==> src/rtl/store_packer.sv <==
// Narrows 32-bit store data to lane-replicated words with byte enables and queues them in a DEPTH-entry FIFO.
// One cycle from accept to mem_valid; req_ready drops while the FIFO is full, with no pass-through.
module store_packer #(
  parameter int DEPTH = 4,
  parameter int AW    = 32
) (
  input  logic                   clk,
  input  logic                   rst,
  input  logic                   req_valid,
  output logic                   req_ready,
  input  logic [AW-1:0]          req_addr,
  input  logic [31:0]            req_data,
  input  logic [1:0]             req_size,
  output logic                   mem_valid,
  input  logic                   mem_ready,
  output logic [AW-1:0]          mem_addr,
  output logic [31:0]            mem_wdata,
  output logic [3:0]             mem_be,
  output logic                   err_pulse,
  output logic [AW-1:0]          err_addr,
  output logic [$clog2(DEPTH):0] count
);

  localparam int PW = $clog2(DEPTH);
  localparam logic [PW:0]   FULL_CNT = (PW+1)'(DEPTH);
  localparam logic [PW:0]   CNT_ONE  = (PW+1)'(1);
  localparam logic [PW-1:0] PTR_ONE  = PW'(1);

  logic [AW-1:0] addr_q  [DEPTH];
  logic [31:0]   wdata_q [DEPTH];
  logic [3:0]    be_q    [DEPTH];
  logic [PW-1:0] wr_ptr, rd_ptr;

  logic        full, empty, accept, push, pop, illegal;
  logic [31:0] pk_wdata;
  logic [3:0]  pk_be;

  always_comb begin
    pk_wdata = '0;
    pk_be    = '0;
    illegal  = 1'b0;
    case (req_size)
      2'b00: begin
        pk_wdata = {4{req_data[7:0]}};
        pk_be    = 4'b0001 << req_addr[1:0];
      end
      2'b01: begin
        pk_wdata = {2{req_data[15:0]}};
        pk_be    = req_addr[1] ? 4'b1100 : 4'b0011;
        illegal  = req_addr[0];
      end
      2'b10: begin
        pk_wdata = req_data;
        pk_be    = 4'b1111;
        illegal  = |req_addr[1:0];
      end
      default: illegal = 1'b1;
    endcase
  end

  assign full      = (count == FULL_CNT);
  assign empty     = (count == '0);
  assign req_ready = ~full & ~rst;
  assign accept    = req_valid & req_ready;
  // Rejected requests complete the handshake but never occupy a slot.
  assign push      = accept & ~illegal;
  assign mem_valid = ~empty;
  assign pop       = mem_valid & mem_ready;

  assign mem_addr  = empty ? '0 : addr_q[rd_ptr];
  assign mem_wdata = empty ? '0 : wdata_q[rd_ptr];
  assign mem_be    = empty ? '0 : be_q[rd_ptr];

  always_ff @(posedge clk) begin
    if (rst) begin
      wr_ptr    <= '0;
      rd_ptr    <= '0;
      count     <= '0;
      err_pulse <= 1'b0;
      err_addr  <= '0;
    end else begin
      if (push) begin
        addr_q[wr_ptr]  <= {req_addr[AW-1:2], 2'b00};
        wdata_q[wr_ptr] <= pk_wdata;
        be_q[wr_ptr]    <= pk_be;
        wr_ptr          <= wr_ptr + PTR_ONE;
      end
      if (pop) rd_ptr <= rd_ptr + PTR_ONE;
      case ({push, pop})
        2'b10:   count <= count + CNT_ONE;
        2'b01:   count <= count - CNT_ONE;
        default: count <= count;
      endcase
      err_pulse <= accept & illegal;
      if (accept & illegal) err_addr <= req_addr;
    end
  end

endmodule
==> config.mk <==
export PLATFORM = asap7
export DESIGN_NAME = store_packer
export DESIGN_NICKNAME = d
export VERILOG_FILES = /design/src/rtl/store_packer.sv
export SDC_FILE = /design/constraint.sdc
export NUM_CORES = 1
export LEC_CHECK = 0
export BUFFER_PORTS_ARGS = -buffer_cell BUFx2_ASAP7_75t_R
export CORE_ASPECT_RATIO = 1.5
export CORE_UTILIZATION = 55
export CORNER = WC
export CTS_CLUSTER_DIAMETER = 50
export DETAILED_ROUTE_END_ITERATION = 8
export PLACE_DENSITY = 0.84
export SYNTH_ARGS = -nofsm -noshare
export SYNTH_HDL_FRONTEND = slang
export SYNTH_SLANG_ARGS = --single-unit
==> constraint.sdc <==
# times in ps, capacitances in fF
create_clock -name clk -period 550 [get_ports clk]
set_input_delay 110 -clock clk [delete_from_list [all_inputs] [get_ports clk]]
set_output_delay 110 -clock clk [all_outputs]
set_load 5 [all_outputs]
-- Word-level counts from Yosys, hierarchy flattened
Memories as Yosys holds them, arrays and structs flattened. A register that Yosys moved wholly into a read port is not among the register bits.
Cells that the tools add are included.
- bitwise logic cells: 9
- reduce and logical (&&, ||, !) cells: 4
- $add $sub $neg: 4
- shifts and indexed selects: 1
- magnitude comparators: 0
- multiply operators: 0
- equal/unequal tests: 5
- div/mod/pow operators: 0
- multiplexer cells: 17
- operators with widths (operator ; number):
    32-bit case mux with 3 select lines ; 1
    32-bit 2-to-1 mux ; 2
    2-bit 2-to-1 mux ; 6
    4-bit case mux with 3 select lines ; 1
    4-bit 2-to-1 mux ; 2
    3-bit case mux with 2 select lines ; 1
    1-bit AND ; 5
    2-bit by 1-bit adder with 2-bit output (second input constant) ; 2
    2-bit by 1-bit == test with 1-bit output (second input constant) ; 2
    2-bit == test (second input constant) ; 2
    1-bit inverter ; 4
    1-bit by 2-bit left shift with 4-bit output (first input constant) ; 1
    3-bit by 1-bit adder with 3-bit output (second input constant) ; 1
    3-bit == test (second input constant) ; 1
    3-bit logical NOT ; 1
    1-bit 2-to-1 mux ; 3
    1-bit case mux with 3 select lines ; 1
    3-bit by 1-bit subtractor with 3-bit output (second input constant) ; 1
    2-bit logical NOT ; 1
    2-bit nonzero test ; 1
    2-bit OR reduction ; 1
- memories: 3
- RAM bits: 264
- ROM bits: 0
- latch bits: 0
- register bits after elaboration: 40
- output and inout bits: 106
- input port bits: 70
- word-level logic and storage cells: 48
- memories (name ; depth ; width ; read ports ; clocked after Yosys merged registers in ; wr ports ; line ; RTL):
    wdata_q ; 4 ; 32 ; 1 ; 1 ; 1 ; 30 ; logic [31:0] wdata_q [DEPTH];
    addr_q ; 4 ; 30 ; 1 ; 1 ; 1 ; 29 ; logic [AW-1:0] addr_q [DEPTH];
    be_q ; 4 ; 4 ; 1 ; 1 ; 1 ; 31 ; logic [3:0] be_q [DEPTH];

-- Depth between registers and ports, before layout
Gate-level depths: netlist (run 1).
- word-level depth: 8
- depth in mapped cells: 10
- depth with buffers taken out: 5

-- Worst setup path after synthesis (run 1)
Ideal clock, no wire load.
- path kind: in2reg
- from: input port req_size[1]
- to: memory addr_q[3][16] (netlist name)
- data required time: 521.8 ps
- slack: 66.6 ps
- cell stages on the path: 10
- data arrival time: 455.2 ps
- path buffers: 5
- setup time: 28.2 ps
- cells stage by stage: BUFx6f -> OA21x2 -> OA22x2 -> BUFx3 -> OR4x1 -> BUFx3 -> BUFx12f -> BUFx12f -> NAND2x1 -> OA21x2
- longest elaborated chain between the ends: 7
- elaborated cells between the ends (all ways): 9
- classes of those cells: eq/ne: 2; mux: 4; bitwise: 2; reduce/logical: 1
- RTL lines (item ; line ; RTL):
    start: declaration ; 13 ; input logic [1:0] req_size,
    2-bit == test (tied with other cells) ; 42 ; case (req_size)
    1-bit case mux with 3 select lines * ; 42 ;
    1-bit inverter * ; 66 ; assign push = accept & ~illegal;
    1-bit AND * ; 66 ;
    1-bit 2-to-1 mux * ; 82 ; if (push) begin
    1-bit 2-to-1 mux * ; 75 ; if (rst) begin
    1-bit 2-to-1 mux (implied by the code) * ; 83 ; addr_q[wr_ptr] <= {req_addr[AW-1:2], 2'b00};
    end: declaration ; 29 ;
Every way passes the cells marked *; elsewhere a longest branch is shown, timed or not.

==> results of run 1 <==
## stage by stage
step                      total power, mW  util, %  hold WS (ps)
final                                1.86     64.2          25.0
after global routing                 1.91     64.2          22.0
after CTS                            1.82     62.0          22.3
after detailed placement             1.38     58.3          97.0
after global placement               1.37     58.3          97.3
after floorplan                      1.27        -          94.7
## final timing paths
check	startpoint	endpoint	cells after the start
worst max-delay path	flop	mem_wdata[5]	5
worst min-delay path	rst	count[1]	3
worst max register to register	count[1]	addr_q[3][5]	6
worst min register to register	addr_q[2][27]	addr_q[2][27]	2
## sequential cells by signal, summed over array words and instances (netlist names), named ones only
name,count
err_addr,32
err_pulse,1
be_q,16
addr_q,120
wr_ptr,2
rd_ptr,2
wdata_q,128
count,3
## layout make-up
| cell class | instances | area, um2 | share of cell area, % |
|---|---|---|---|
| Tap cell | 176 | 5.13 | 2.10 |
| Multi-Input combinational cell | 1026 | 102 | 41.8 |
| Clock buffer | 25 | 7.09 | 2.91 |
| Inverter | 180 | 7.89 | 3.23 |
| Timing Repair Buffer | 259 | 31.6 | 12.9 |
| Tie cell | 2 | 0.0875 | 0.0359 |
| Clock inverter | 5 | 0.991 | 0.407 |
| Sequential cell | 306 | 89.3 | 36.6 |
## kinds of logic after synthesis
| kind of cell | count (synthesis) | synth area share [%] |
|---|---|---|
| DFF | 306 | 42.2 |
| AOI/OAI and AO/OA | 578 | 28.9 |
| other | 1 | 0.0207 |
| and+or+nand+nor | 443 | 18.4 |
| buffers and inverters | 346 | 10.1 |
| xor gates and xnor gates | 5 | 0.379 |
## worst min-delay path, stage by stage
cell,delay (ps)
BUFx2,20
BUFx2,28
AOI21x1,13
## per-layer routing
| metal | vias up | track usage [%] | part of all wire [%] |
|---|---|---|---|
| M5 | 0 | 2.02 | 2.3 |
| M1 | 5696 | - | - |
| M6 | 0 | 0 | 0 |
| M2 | 8038 | 24.4 | 36 |
| M3 | 802 | 23.6 | 51 |
| M4 | 99 | 2.75 | 10 |
| M7 | - | 0 | 0 |
## cell usage after synthesis (2+ instances only)
cell type	n	area [um2]
OR4x1	4	0.408
AND2x2	33	2.89
XNOR2x2	5	0.802
BUFx2	129	9.40
AND3x1	2	0.175
AO22x1	8	1.05
BUFx3	31	2.71
BUFx12f	5	1.31
DFFHQNx1	306	89.2
OA211x2	167	19.5
INVx1	180	7.87
OA21x2	341	34.8
AO21x1	57	4.99
NAND2x1	399	34.9
## repair_timing
item / 4_1_cts / 5_1_grt
hold buffers: 1 / 0
endpoints found under the setup margin: 67 / 66
pin swaps: 5 / 64
gates resized for setup: 167 / 147
cloned: 6 / 22
setup buffers: 4 / 3
endpoints found under the hold margin: 1 / 0
## power breakdown
| part | leakage, nW | switching [mW] | internal, mW |
|---|---|---|---|
| clock | 164 | 0.182 | 0.219 |
| sequential | 986 | 0.0721 | 0.668 |
| combinational | 2310 | 0.306 | 0.404 |
| total | 3460 | 0.561 | 1.29 |
==> results.py, run 1 <==
metrics = {
    "drt": {
        "wl_m2_um": 1640,
        "vias_per_cell": 7.40,
        "first_pass_iters": 4,
        "vias": 14635,
        "wl_per_cell_um": 2.27,
        "drt_iter0_markers": 347,
        "ant_nets": 0,
        "drt-total-wl_um": 4500,
        "drcViolationCount": 0,
        "wl_m4_um": 463,
        "wl_m3_um": 2290,
    },
    "floorplanning": {
        "die_w_um": 18.0,
        "die_y_um": 26.0,
        "boundaryPins": 176,
        "fp.dieArea_um2": 469,
        "rows": 88,
        "core_area_um2": 380,
        "start_util_pct": 55.7,
    },
    "timing": {
        "max_freq_ghz": 1.67,
        "fin_crit_ps": 600,
        "setup_tns_ps": -2475,
        "setup_viol": 66,
        "grt_setup_unrepaired": "yes",
        "layout_setup_ws_ps": -49.8,
        "finalCritPeriodShare_pct": 109,
        "finalHoldViolCount": 0,
        "maxSlewViolCount": 0,
        "finClkSkew_ps": 13.5,
        "tightest_slew_ps": 202,
        "slew_headroom_pct": 36.9,
    },
    "logic_synthesis": {
        "synth_seq_cells": 306,
        "ys_seq_area_share_pct": 42.2,
        "synthArstFlopShare_pct": 0,
        "synth_warnings": 1,
        "postSynthCellCount": 1679,
        "synth.avg_cell_area_um2": 0.126,
        "synth_ff_type": "DFFHQNx1",
        "netlist_area_um2": 212,
        "ys_types": 26,
    },
    "grt": {
        "grt_use_total_pct": 10.9,
        "grt_pass1_vias": 13433,
        "overflow": 0,
        "grt_pass1_wl_um": 6750,
        "grt_max_degree": 67,
    },
    "finish": {
        "mostFrequentLayoutCell": "NAND2x1",
        "design_area_um2": 244,
        "drive_gt1_share_pct": 47.6,
        "instances_no_fill": 1979,
        "n_fill_cell": 1828,
        "n_antenna_cell": 0,
        "areaGrowthSynthToFinish_pct": 15.3,
        "fin_nets": 1862,
        "final_cell_mix": "383 x NAND2x1, 341 x OA21x2, 303 x DFFHQNx1, 179 x INVx1, 167 x OA211x2",
    },
    "worst_setup_path": {
        "critical_path_peak_fanout": 48,
        "crit_path_max_incr_delay_ps": 118,
        "critical-path-slowest-cell": "DFFHQNx3",
        "r2r_setup_slack_ps": 29,
        "path_cells": "BUFx3 -> BUFx12f -> OA211x2 -> OA21x2 -> BUFx3",
        "path_delay_family": "flip-flops",
        "crit_type": "flop to primary output",
        "critPathCaptureType": "primary output",
        "startpoint_type": "flop",
        "path_buf_inv": 3,
        "critPathMostFrequentCell": "BUFx3",
        "worstPathArrival_ps": 490,
        "critPathRequiredTime_ps": 440,
    },
    "clocking": {
        "clock-root-buffer": "BUFx8",
        "max-clock-path-buffers": 3,
        "htreeDepth": 1,
        "worstSkewPairLatency_ps": 126,
        "cts.sinks": 306,
        "clk_pin_slew_ps": 26,
        "cts_buffers": 17,
        "cts_tree": "built",
    },
    "placement": {
        "hpwl_um": 2840,
        "portBuffers": 173,
        "place_area_um2": 221,
        "pre_cts_ws_ps": 14.2,
        "dp_cells": 1914,
        "gp_congestion": 0.552,
    },
    "worst_hold_path": {
        "hold_class": "input port to flop",
    },
    "outcome": {
        "status": "complete, but fails checks",
        "violations": "negative setup slack",
    },
    "power": {
        "vdd_drop_max_mv": 4.98,
        "power.leakage_nw": 3460,
        "p_per_area_nw_per_um2": 7610,
    },
    "job": {
        "cap_violations": 0,
    },
}
(Power assumes the default switching activity.)
==> inputs of run 2 (changes only) <==
--- a/config.mk
+++ b/config.mk
@@ -9,7 +9,6 @@
 export CORE_ASPECT_RATIO = 1.5
 export CORE_UTILIZATION = 55
 export CORNER = WC
-export CTS_CLUSTER_DIAMETER = 50
 export DETAILED_ROUTE_END_ITERATION = 8
 export PLACE_DENSITY = 0.84
 export SYNTH_ARGS = -nofsm -noshare
==> constraint.sdc (replaced) <==
# times in ps, capacitances in fF
create_clock -name clk -period 653 [get_ports clk]
set_input_delay 130.6 -clock clk [delete_from_list [all_inputs] [get_ports clk]]
set_output_delay 130.6 -clock clk [all_outputs]
set_load 5 [all_outputs]
==> results.py, run 2 (same netlist as run 1, synthesis figures left out) <==
metrics = {
    "grt": {
        "grt_use_total_pct": 10.5,
        "overflow": 0,
        "grt_max_degree": 87,
        "grt_pass1_vias": 12964,
        "grt_pass1_wl_um": 6540,
    },
    "worst_setup_path": {
        "crit_path_max_incr_delay_ps": 115,
        "critPathCaptureType": "primary output",
        "path_buf_inv": 3,
        "critPathRequiredTime_ps": 522,
        "crit_type": "flop to primary output",
        "startpoint_type": "flop",
        "path_delay_family": "buffers and inverters",
        "critical_path_peak_fanout": 36,
        "worstPathArrival_ps": 511,
        "critical-path-slowest-cell": "DFFHQNx3",
        "path_cells": "BUFx10 -> BUFx10 -> OA211x2 -> OA21x2 -> BUFx2",
        "r2r_setup_slack_ps": 93,
        "critPathMostFrequentCell": "BUFx10",
    },
    "floorplanning": {
        "die_w_um": 18.0,
        "boundaryPins": 176,
        "die_y_um": 26.0,
        "core_area_um2": 380,
        "fp.dieArea_um2": 469,
        "rows": 88,
        "start_util_pct": 55.7,
    },
    "power": {
        "comb_power_share_pct": 36.1,
        "p_per_area_nw_per_um2": 6420,
        "p_int_mw": 1.00,
        "power_frac_seq_pct": 42.7,
        "vdd_drop_max_mv": 4.06,
        "switchingPower_mw": 0.452,
        "clock_power_share_pct": 21.2,
        "power.total_mw": 1.46,
        "power.leakage_nw": 2860,
        "sw_frac_of_total_pct": 31.0,
    },
    "drt": {
        "vias": 14093,
        "ant_nets": 0,
        "drt_iter0_markers": 302,
        "wl_per_cell_um": 2.17,
        "drt-total-wl_um": 4180,
        "first_pass_iters": 4,
        "drcViolationCount": 0,
        "vias_per_cell": 7.33,
    },
    "finish": {
        "top_register": "wdata_q",
        "mostFrequentLayoutCell": "NAND2x1",
        "fin_util_pct": 59.7,
        "largestRegisters": "wdata_q (128), addr_q (120), err_addr (32)",
        "final_cell_mix": "399 x NAND2x1, 341 x OA21x2, 304 x DFFHQNx1, 182 x BUFx2, 179 x INVx1",
        "n_antenna_cell": 0,
        "largest_reg_flops": 128,
        "fin_nets": 1806,
        "instances_no_fill": 1922,
        "areaGrowthSynthToFinish_pct": 7.22,
        "drive_gt1_share_pct": 44.8,
    },
    "worst_hold_path": {
        "hold_class": "input port to flop",
    },
    "clocking": {
        "cts.sinks": 306,
        "max-clock-path-buffers": 3,
        "cts_hold_buffers": 0,
        "worstSkewPairLatency_ps": 121,
        "clk_pin_slew_ps": 24,
        "cts_setup_buffers": 0,
        "clock-root-buffer": "BUFx8",
        "cts_buffers": 17,
        "cts_tree": "built",
        "htreeDepth": 1,
    },
    "placement": {
        "portBuffers": 173,
        "dp_cells": 1893,
        "gp_congestion": 0.554,
        "hpwl_um": 2750,
    },
    "timing": {
        "finClkSkew_ps": 11.1,
        "fin_crit_ps": 642,
        "max_freq_ghz": 1.56,
        "setup_viol": 0,
        "finalHoldViolCount": 0,
        "slew_headroom_pct": -6.79,
        "finalCritPeriodShare_pct": 98.3,
        "grt_setup_unrepaired": "yes",
        "setup_tns_ps": 0,
        "maxSlewViolCount": 25,
        "tightest_slew_ps": 342,
        "hold_slack_ps": 29.5,
    },
    "job": {
        "cap_violations": 0,
    },
    "outcome": {
        "status": "complete, but fails checks",
        "violations": "max-slew violations",
    },
}
## run 2: final timing paths
check             cells past startpoint      startpoint             end
setup / recovery                      5            flop   mem_wdata[18]
setup reg to reg                      6        count[1]  wdata_q[1][22]
hold / removal                        2             rst        count[1]
hold reg to reg                       2  wdata_q[3][29]  wdata_q[3][29]
## run 2: timing repair
action / CTS / global route
setup endpoints to repair: 66 / 66
resized for setup: 9 / 9
hold endpoints to repair: 0 / 0
gates cloned: 0 / 0
## run 2: stage by stage
step                      cell area, um2  setup slack (ps)
final                                227              11.4
after detailed placement             219              80.4
after floorplan                      212               149
after CTS                            226             0.922
after global routing                 227             -2.65
after global placement               219              83.3
## run 2: power groups by stage
stage	Clock, mW	Combinational [mW]	Sequential [mW]
2_1_floorplan	0	0.440	0.629
3_3_place_gp	0	0.522	0.635
3_5_place_dp	0	0.526	0.636
4_1_cts	0.310	0.529	0.622
5_1_grt	0.323	0.549	0.626
6_report	0.309	0.525	0.622
## run 2: layout make-up
type / count / area, um2
clock buffers: 22 / 6.05
clock inverters: 7 / 1.31
fillers: 1920 / 153
inverters: 180 / 7.90
multi-input cells: 1026 / 101
flip-flops and latches: 306 / 89.3
well taps: 176 / 5.13
tie cells: 2 / 0.0875
repair buffers: 203 / 16.2
## run 2: layer usage
metal	vias up	global-route usage, %	wire (um)
M2	7692	23.6	1550
M3	718	22.6	2120
M1	5583	-	-
M7	-	0	0
M4	100	2.66	404
M5	0	2.13	105
M6	0	0	0
